[config.mk]
export PLATFORM = ihp-sg13g2
export DESIGN_NAME = pc_redirect_ctrl
export DESIGN_NICKNAME = d
export VERILOG_FILES = /design/src/rtl/pc_redirect_ctrl_pkg.sv /design/src/rtl/pc_redirect_ctrl_sat_counter.sv /design/src/rtl/pc_redirect_ctrl.sv
export SDC_FILE = /design/constraint.sdc
export NUM_CORES = 1
export LEC_CHECK = 0
export BUFFER_PORTS_ARGS = -buffer_cell sg13g2_buf_2
export CORE_ASPECT_RATIO = 0.9
export CORE_MARGIN = 22
export CORE_UTILIZATION = 45
export CTS_CLUSTER_SIZE = 6
export DETAILED_ROUTE_END_ITERATION = 12
export MAX_ROUTING_LAYER = Metal4
export PLACE_DENSITY = 0.74
export SLEW_MARGIN = 20
export SYNTH_ARGS = -nofsm -noshare
export SYNTH_HDL_FRONTEND = slang
export SYNTH_SLANG_ARGS = --single-unit
[constraint.sdc]
create_clock -name Clock -period 6.5 [get_ports Clock]
set_input_delay 0.975 -clock Clock [delete_from_list [all_inputs] [get_ports Clock]]
set_output_delay 0.975 -clock Clock [all_outputs]
set_load 0.02 [all_outputs]
[src/rtl/pc_redirect_ctrl_pkg.sv]
// ============================================================================
// Module : pc_redirect_ctrl_pkg
// Brief  : Shared front-end constants: reset PC, FSM and redirect-kind codes.
// Rev    : 1.0
// ============================================================================
`default_nettype none

package pc_redirect_ctrl_pkg;

    localparam logic [31:0] C_PC_INIT_ADDR = 32'h0000_3000;

    typedef enum logic [0:0] {
        ST_RUN  = 1'b0,
        ST_PEND = 1'b1
    } redir_state_e;

    typedef enum logic [0:0] {
        KIND_JUMP   = 1'b0,
        KIND_BRANCH = 1'b1
    } redir_kind_e;

endpackage

`default_nettype wire

[src/rtl/pc_redirect_ctrl_sat_counter.sv]
// ============================================================================
// Module : sat_counter
// Brief  : Up-counter with increment enable that saturates at all-ones.
// Rev    : 1.0
// ============================================================================
`default_nettype none

module sat_counter #(
    parameter int WIDTH = 16
) (
    input  logic             Clock,
    input  logic             Reset,
    input  logic             Inc_i,
    output logic [WIDTH-1:0] Count_o
);

    logic [WIDTH-1:0] count_q;
    logic [WIDTH-1:0] count_d;

    always_comb begin
        count_d = count_q;
        if (Inc_i && (count_q != {WIDTH{1'b1}})) begin
            count_d = count_q + {{(WIDTH-1){1'b0}}, 1'b1};
        end
    end

    always_ff @(posedge Clock or posedge Reset) begin
        if (Reset) begin
            count_q <= '0;
        end else begin
            count_q <= count_d;
        end
    end

    assign Count_o = count_q;

endmodule

`default_nettype wire

[src/rtl/pc_redirect_ctrl.sv]
// ============================================================================
// Module : pc_redirect_ctrl
// Brief  : Next-PC selection with branch/jump redirects held across freezes.
// Rev    : 1.0
// ============================================================================
`default_nettype none

module pc_redirect_ctrl
    import pc_redirect_ctrl_pkg::*;
#(
    parameter logic [31:0] INIT_ADDR = C_PC_INIT_ADDR,
    parameter int          CNT_W     = 16
) (
    input  logic             Clock,
    input  logic             Reset,
    input  logic [31:0]      PC,
    input  logic             Stall,
    input  logic             Freeze,
    input  logic             Beq_Taken,
    input  logic [31:0]      Branch_PC,
    input  logic             Jump,
    input  logic [25:0]      Jump_immed,
    input  logic [31:0]      ID_PC,
    output logic [31:0]      PC_Next,
    output logic             PC_Write,
    output logic             Flush_IF_ID,
    output logic             Flush_ID_EX,
    output logic             Redirect_Pending,
    output logic [CNT_W-1:0] Redirect_Count,
    output logic [CNT_W-1:0] Stall_Count
);

    redir_state_e state_q, state_d;
    redir_kind_e  kind_q,  kind_d;
    logic [31:0]  tgt_q,   tgt_d;

    logic [31:0]  pc_plus4;
    logic [31:0]  jump_tgt;
    logic         redirect;

    assign pc_plus4 = PC + 32'd4;
    // Region bits come from the ID-stage PC, the rest from the index field.
    assign jump_tgt = (ID_PC & 32'hF000_0000) | {4'b0000, Jump_immed, 2'b00};

    always_comb begin
        state_d     = state_q;
        kind_d      = kind_q;
        tgt_d       = tgt_q;
        PC_Next     = pc_plus4;
        PC_Write    = 1'b1;
        Flush_IF_ID = 1'b0;
        Flush_ID_EX = 1'b0;
        redirect    = 1'b0;

        if (Reset) begin
            PC_Next  = INIT_ADDR;
            PC_Write = 1'b0;
        end else begin
            case (state_q)
                ST_RUN: begin
                    if (Freeze) begin
                        PC_Write = 1'b0;
                        if (Beq_Taken) begin
                            tgt_d   = Branch_PC;
                            kind_d  = KIND_BRANCH;
                            state_d = ST_PEND;
                        end else if (Jump && !Stall) begin
                            tgt_d   = jump_tgt;
                            kind_d  = KIND_JUMP;
                            state_d = ST_PEND;
                        end
                    end else if (Beq_Taken) begin
                        PC_Next     = Branch_PC;
                        Flush_IF_ID = 1'b1;
                        Flush_ID_EX = 1'b1;
                        redirect    = 1'b1;
                    end else if (Stall) begin
                        PC_Write    = 1'b0;
                        Flush_ID_EX = 1'b1;
                    end else if (Jump) begin
                        PC_Next     = jump_tgt;
                        Flush_IF_ID = 1'b1;
                        redirect    = 1'b1;
                    end
                end
                ST_PEND: begin
                    if (Freeze) begin
                        PC_Write = 1'b0;
                        // An older branch outranks the younger pending jump.
                        if (Beq_Taken && (kind_q == KIND_JUMP)) begin
                            tgt_d  = Branch_PC;
                            kind_d = KIND_BRANCH;
                        end
                    end else begin
                        PC_Next     = tgt_q;
                        Flush_IF_ID = 1'b1;
                        Flush_ID_EX = (kind_q == KIND_BRANCH);
                        redirect    = 1'b1;
                        tgt_d       = '0;
                        kind_d      = KIND_JUMP;
                        state_d     = ST_RUN;
                    end
                end
                default: begin
                    state_d = ST_RUN;
                end
            endcase
        end
    end

    always_ff @(posedge Clock or posedge Reset) begin
        if (Reset) begin
            state_q <= ST_RUN;
            kind_q  <= KIND_JUMP;
            tgt_q   <= '0;
        end else begin
            state_q <= state_d;
            kind_q  <= kind_d;
            tgt_q   <= tgt_d;
        end
    end

    assign Redirect_Pending = (state_q == ST_PEND) && !Reset;

    sat_counter #(.WIDTH(CNT_W)) u_redirect_cnt (
        .Clock   (Clock),
        .Reset   (Reset),
        .Inc_i   (redirect),
        .Count_o (Redirect_Count)
    );

    sat_counter #(.WIDTH(CNT_W)) u_stall_cnt (
        .Clock   (Clock),
        .Reset   (Reset),
        .Inc_i   (!PC_Write && !Reset),
        .Count_o (Stall_Count)
    );

endmodule

`default_nettype wire

==> metrics.csv, run 1 <==
metric;value;unit
status;finished with violations;
failing checks;max-fanout violations;
area grow syn2layout;24.5;%
Metal2 WL;13000;microns
share of cells above drive strength 1;0.210;
clk_skew;4.27;ps
fin. max-slew vios;0;
Worst EP arrival;2490;ps
final worst path period need;3470;ps
Boundary Pins;196;
Detail Placement HPWL;21900;microns
origin of the worst min-delay path;u_stall_cnt.Count_o[7];
reg2reg path depth;10;
RSZ-0062 raised after global routing;false;
total of max-cap violations;0;
PostCTS Resize Cnt;0;
Seq cells post-synth;66;
CTS clk-pin slew, worst paths;30;ps
Switching Fraction;0.249;
fillcell total;1201;
Worst-Margin Slew;491;ps
# nets final;1044;
commonest non-fill, non-tap cells in the layout;buf_2, a21oi_1, nor2_1;
cts hold-fix bufs;0;
max-fanout violation count;1;
Clock Path Buffers;2;
Fin. Hold Viols;0;
Sink Count;66;
total congestion overflow;0;
Syn Area/Cell;13.4;sq um
n_taps;0;
WL/cell;28.6;microns
Mapped Nets;841;
Leakage;627;nW
FF+latch area;3230;sq um
die footprint;36100;sq um
reg2reg start;state_q;
DRC viols;0;
CTS buffer count;17;
Core ar.;20900;sq um
Gate power share;0.197;
crit path launch;PC[2];
Warnings, synthesis;1;
largest net degree at the start of global routing;17;
Clock Power Share;0.341;
most common cell after layout, fill and taps aside;buf_2;
Metal4 wire length;1310;microns
Startpoint Class;input pin;
maximum vdd ir drop;3430;uV
post-synth top area cell;dfrbpq_1;
Rows;36;
routed length on Metal3;12200;microns
sw power;388;uW
CTS tree;built;
antenna violations before repair;0;
type of the worst min-delay path;reg -> reg;
wire length of the first global-routing pass;40200;microns
chip height;182;microns
Design Power;1.55;mW
share of total power in sequential cells;0.462;
drt first pass iters;5;
cell count after synthesis;713;
routability congestion estimate;0.722;
Die Width;198;microns
antenna viol nets, final;0;
critical path endpoint category;output port;
Seq/Total Area, Yosys;0.338;
Crit Path Category;in -> out;
top cells by area, synth;dfrbpq_1, a21oi_1, nor2_1;
CTS root buf;buf_8;
final setup fails;0;
initial core utilization;0.458;
Post-Syn Area;9580;sq um
share of the synthesized area in the top cell type;0.338;
IO Port Bufs;167;
vias in the first global route;5850;
internal cell power;1.17;mW
postcts setup bufs;0;
initial drt markers;359;
setup TNS;0;ps
H-tree depth;4;
Post-Route WL;26600;microns
hold path cells;1;
clock latency on the worst-skew pair;290;ps
total global routing track utilization;0.134;
Final period util;0.534;
Pwr Density;130;nW/um^2
max_slew headroom;0.804;
Avg Vias per Cell;6.38;
Max Fanout on Critical Path;7;
n_diodes;0;
DR vias;5918;
Max Clk Rate;0.288;GHz
Multi-input gate area;5700;sq um
count of different cell masters after synthesis;34;
critical path required time;5520;ps
[power by group through the flow]
stage | Sequential (mW) | Clock, mW | Combinational [mW]
after floorplan | 0.728 | 0 | 0.174
after global placement | 0.719 | 0 | 0.300
after detailed placement | 0.721 | 0 | 0.306
after CTS | 0.718 | 0.535 | 0.307
after global routing | 0.727 | 0.556 | 0.338
final | 0.718 | 0.530 | 0.307
[stage by stage]
step / instances / instance area (sq um) / hold slack [ps] / utilization / worst slack (ps)
2_1_floorplan: 713 / 9580 / 277 / - / 2810
3_3_place_gp: 897 / 11100 / 283 / 0.531 / 3060
3_5_place_dp: 897 / 11100 / 288 / 0.531 / 3050
4_1_cts: 928 / 11900 / 298 / 0.571 / 3050
5_1_grt: 928 / 11900 / 308 / 0.571 / 2890
6_report: 928 / 11900 / 292 / 0.571 / 3030
[worst paths after layout]
path	endpoint	slack [ps]
worst max register to register	tgt_q[3]	4590
max in group asynchronous	u_redirect_cnt.Count_o[10]	4530
worst min-delay path	u_stall_cnt.Count_o[7]	290
worst max-delay path	PC_Next[30]	3030
worst min register to register	u_stall_cnt.Count_o[7]	290
min in group asynchronous	tgt_q[0]	1200
[synthesized netlist by cell type, drive strengths merged]
cell type and instances:
nand2b 10, nand3b 3, nor2 81, inv 24, buf 55, mux2 15, nand3 25, a21o 8
nor3 30, xor2 16, a221oi 21, or4 2, or2 9, o21ai 44, a21oi 106, nor4 20
or3 4, xnor2 27, nor2b 10, and2 15, and3 3, a22oi 25, and4 7, nand2 62
nand4 25, dfrbpq 66
[worst max-delay path, stage by stage]
cell	delay, ps
buf_2	100
nand4_1	430
nor4_2	380
a221oi_1	150
nor4_1	280
buf_2	170
[cell type report]
class | count | area share
clock buffers | 17 | 0.0628
inverters | 24 | 0.0111
flip-flops and latches | 66 | 0.271
repair buffers | 239 | 0.171
clock inverters | 14 | 0.00639
multi-input cells | 568 | 0.478
[per-layer routing]
| metal | vias to the layer above | global-route usage | share of wire |
|---|---|---|---|
| Metal1 | 3026 | - | - |
| Metal2 | 2680 | 0.237 | 0.49 |
| Metal3 | 212 | 0.157 | 0.46 |
| Metal4 | 0 | 0.00246 | 0.049 |
| Metal5 | - | - | 0 |
[cell families (layout without fill, tap and decap cells)]
group           after synthesis  in the layout  synth area share
xor+xnor                     43             43            0.0652
buf+inv                      79            294            0.0674
simple gates                306            306             0.288
mux                          15             15            0.0284
flops                        66             66             0.338
compound gates              204            204             0.213
[registers in the layout (all words and copies together) (netlist names)]
signal and count:
u_stall_cnt.Count_o 16, kind_q 1, state_q 1, u_redirect_cnt.Count_o 16
tgt_q 32
Note: power is estimated with default switching activity, not from simulation.
==> run 2, diff against run 1 <==
==> constraint.sdc (replaced) <==
create_clock -name Clock -period 3.45 [get_ports Clock]
set_input_delay 0.5175 -clock Clock [delete_from_list [all_inputs] [get_ports Clock]]
set_output_delay 0.5175 -clock Clock [all_outputs]
set_load 0.02 [all_outputs]
==> metrics.csv, run 2 (same netlist as run 1, synthesis figures left out) <==
metric;value;unit
max_slew headroom;0.803;
post-layout util;0.571;
total of max-cap violations;0;
CTS clk-pin slew, worst paths;30;ps
Avg Vias per Cell;6.48;
Startpoint Class;input pin;
critical path's slowest cell;nand4_1;
reg2reg setup slack;1470;ps
Crit Path Category;in -> out;
Final period util;0.744;
status;finished with violations;
Sink Count;66;
Die Width;198;microns
origin of the worst min-delay path;u_stall_cnt.Count_o[12];
CTS root buf;buf_8;
failing checks;max-fanout violations;
Leakage;625;nW
n_diodes;0;
share of cells above drive strength 1;0.210;
DRC viols;0;
CP bufs+invs;2;
Cell Count, Final, Fillers Out;928;
total global routing track utilization;0.138;
Most flops, register;tgt_q;
cts hold-fix bufs;0;
Area after DPL;11100;sq um
most common cell after layout, fill and taps aside;buf_2;
Cells after DPL;897;
largest net degree at the start of global routing;17;
maximum vdd ir drop;9820;uV
Design Area, Final;11900;sq um
fin. max-slew vios;0;
RSZ-0062 raised after global routing;false;
initial drt markers;335;
final worst path period need;2570;ps
CP cell instances;buf_2 -> nand4_1 -> nor4_2 -> a221oi_1 -> nor4_1 -> buf_2;
Rows;36;
reg2reg start;state_q;
WL/cell;29.2;microns
antenna violations before repair;0;
DR vias;6011;
final setup fails;0;
reg2reg end;tgt_q[26];
drt first pass iters;5;
area grow syn2layout;24.5;%
CTS buffer count;17;
commonest non-fill, non-tap cells in the layout;buf_2, a21oi_1, nor2_1;
routed length on Metal3;12500;microns
Pwr Density;247;nW/um^2
CP dominant cell by count;buf_2;
IO Port Bufs;167;
H-tree depth;4;
critical path required time;2930;ps
antenna viol nets, final;0;
vias in the first global route;6050;
Metal2 WL;13100;microns
postcts setup bufs;0;
Post-Route WL;27100;microns
reg2reg path depth;10;
delay of the slowest critical-path stage;430;ps
Core ar.;20900;sq um
routability congestion estimate;0.731;
hold path cells;1;
CP top delay family;simple AND/OR/NAND/NOR gates;
initial core utilization;0.458;
max FFs per register;32;
Worst-Margin Slew;494;ps
critical path endpoint category;output port;
die footprint;36100;sq um
clk_skew;6.69;ps
Metal4 wire length;1470;microns
Fin. Hold Viols;0;
type of the worst min-delay path;reg -> reg;
# nets final;1044;
Worst EP arrival;2050;ps
Detail Placement HPWL;21800;microns
Max Fanout on Critical Path;7;
max-fanout violation count;1;
Clock Path Buffers;2;
Hold EP;u_stall_cnt.Count_o[12];
PostCTS Resize Cnt;0;
setup TNS;0;ps
clock latency on the worst-skew pair;300;ps
Max Clk Rate;0.390;GHz
CTS tree;built;
Boundary Pins;196;
total congestion overflow;0;
chip height;182;microns
n_taps;0;
wire length of the first global-routing pass;41000;microns
## run 2: cell counts in the layout (fill, tap and decap cells not counted)
Identical to the previous run, type by type.
## run 2: power by group
group          switching, mW  internal, mW
Combinational          0.347         0.235
Clock                  0.308         0.706
Sequential            0.0930          1.26
Total                  0.748          2.20
## run 2: area by class of cell
| class | count | area [sq um] |
|---|---|---|
| clock inverter | 14 | 76.2 |
| inverter | 24 | 132 |
| timing repair buffer | 239 | 2040 |
| multi-input combinational | 568 | 5700 |
| sequential | 66 | 3230 |
| fill | 1204 | 8970 |
| clock buffer | 17 | 749 |
## run 2: through the flow
stage | hold slack, ps | setup slack, ps | power [mW]
after floorplan | 277 | 673 | 1.70
after global placement | 282 | 1000 | 1.92
after detailed placement | 285 | 942 | 1.93
after CTS | 294 | 941 | 2.95
after global routing | 306 | 768 | 3.07
final | 290 | 884 | 2.95
## run 2: metal layers
metal | track usage | share of wire | vias to the layer above
Metal1 | - | - | 3026
Metal2 | 0.238 | 0.48 | 2747
Metal3 | 0.163 | 0.46 | 238
Metal4 | 0.00382 | 0.054 | 0
Metal5 | - | 0 | -
## run 2: worst max path at each step
stage	startpoint	endpoint	depth (start not counted)
2_1_floorplan	Reset	PC_Next[13]	4
4_1_cts	PC[2]	PC_Next[30]	6
3_3_place_gp	PC[2]	PC_Next[30]	6
5_1_grt	PC[2]	PC_Next[30]	6
3_5_place_dp	PC[2]	PC_Next[30]	6
6_report	PC[2]	PC_Next[30]	6
==> run 3, diff against run 2 <==
--- a/config.mk
+++ b/config.mk
@@ -12,7 +12,7 @@
 export CTS_CLUSTER_SIZE = 6
 export DETAILED_ROUTE_END_ITERATION = 12
 export MAX_ROUTING_LAYER = Metal4
-export PLACE_DENSITY = 0.74
+export PLACE_DENSITY = 0.77
 export SLEW_MARGIN = 20
 export SYNTH_ARGS = -nofsm -noshare
 export SYNTH_HDL_FRONTEND = slang
==> constraint.sdc (replaced) <==
create_clock -name Clock -period 2.35 [get_ports Clock]
set_input_delay 0.3525 -clock Clock [delete_from_list [all_inputs] [get_ports Clock]]
set_output_delay 0.3525 -clock Clock [all_outputs]
set_load 0.02 [all_outputs]
==> metrics.csv, run 3 (same netlist as run 1, synthesis figures left out) <==
metric;value;unit
Worst-Margin Slew;383;ps
Die Width;198;microns
max FFs per register;32;
Startpoint Class;flip-flop;
status;finished with violations;
IO Port Bufs;167;
final setup fails;0;
Detail Placement HPWL;22000;microns
Worst EP arrival;1700;ps
Boundary Pins;196;
Core ar.;20900;sq um
Max Fanout on Critical Path;8;
total of max-cap violations;0;
initial core utilization;0.458;
H-tree depth;4;
vias in the first global route;6043;
maximum vdd ir drop;5760;uV
PostCTS Resize Cnt;0;
antenna viol nets, final;0;
chip height;182;microns
Rows;36;
postcts setup bufs;0;
Clock Path Buffers;2;
clk_skew;7.73;ps
type of the worst min-delay path;in -> reg;
largest net degree at the start of global routing;17;
fillcell total;1176;
Final period util;0.873;
commonest non-fill, non-tap cells in the layout;buf_2, a21oi_1, buf_1;
# nets final;1058;
share of cells above drive strength 1;0.210;
CTS buffer count;17;
CTS tree;built;
antenna violations before repair;0;
post-layout util;0.576;
Avg Vias per Cell;6.41;
Sink Count;66;
most common cell after layout, fill and taps aside;buf_2;
Area after DPL;11200;sq um
total global routing track utilization;0.134;
die footprint;36100;sq um
setup TNS;0;ps
CTS clk-pin slew, worst paths;30;ps
max-fanout violation count;1;
critical path endpoint category;output port;
area grow syn2layout;25.6;%
fin. max-slew vios;0;
cts hold-fix bufs;0;
DR vias;6041;
failing checks;max-fanout violations;
Max Clk Rate;0.487;GHz
total congestion overflow;0;
clock latency on the worst-skew pair;290;ps
initial drt markers;330;
RSZ-0062 raised after global routing;false;
wire length of the first global-routing pass;40300;microns
n_diodes;0;
Crit Path Category;reg -> out;
Design Power;4.31;mW
n_taps;0;
Pwr Density;358;nW/um^2
Post-Route WL;26600;microns
routability congestion estimate;0.713;
drt first pass iters;5;
Most flops, register;tgt_q;
Fin. Hold Viols;0;
critical path required time;2000;ps
max_slew headroom;0.847;
Design Area, Final;12000;sq um
WL/cell;28.2;microns
final worst path period need;2050;ps
DRC viols;0;
Leakage;624;nW
CTS root buf;buf_8;
## run 3: cell types whose count changed in the layout (fill, tap and decap cells not counted), sizes merged
cell and change:
buf +14
## run 3: cell type report
| cell class | count | area (sq um) | share of cell area |
|---|---|---|---|
| clock inverter | 14 | 76.2 | 0.00633 |
| timing repair buffer | 253 | 2140 | 0.178 |
| sequential | 66 | 3230 | 0.269 |
| clock buffer | 17 | 749 | 0.0623 |
| inverter | 24 | 132 | 0.0110 |
| multi-input combinational | 568 | 5700 | 0.474 |
## run 3: final timing paths
check | endpoint | start | cells past startpoint | slack (ps)
setup / recovery | PC_Next[16] | state_q | 8 | 300
hold / removal | tgt_q[0] | Branch_PC[0] | 3 | 260
setup reg to reg | tgt_q[7] | state_q | 9 | 600
hold reg to reg | u_stall_cnt.Count_o[7] | u_stall_cnt.Count_o[7] | 1 | 290
max in group asynchronous | u_redirect_cnt.Count_o[6] | Reset | 4 | 1410
min in group asynchronous | tgt_q[21] | Reset | 3 | 600
## run 3: routing by layer
metal,track usage,up-vias,wire [microns]
Metal3,0.166,183,12800
Metal5,-,-,0
Metal2,0.225,2815,12900
Metal1,-,3043,-
Metal4,0.00222,0,957
## run 3: power breakdown
part / internal (mW) / switching (mW) / total, mW
clock network: 1.03 / 0.425 / 1.46
logic: 0.349 / 0.510 / 0.859
registers: 1.85 / 0.140 / 1.99
total: 3.23 / 1.08 / 4.31
## run 3: metrics by stage
step / cells / hold slack, ps / worst slack (ps)
after floorplan: 713 / 277 / 474
after detailed placement: 911 / 284 / 348
after CTS: 942 / 253 / 300
final: 942 / 264 / 298
after global placement: 911 / 279 / 357
after global routing: 942 / 264 / 150
## run 3: critical path, stage by stage (launching register included)
cell      delay, ps
dfrbpq_1        230
buf_1           160
buf_1           180
buf_1           200
buf_1           200
and2_1          130
o21ai_1         100
o21ai_1          70
buf_2           130
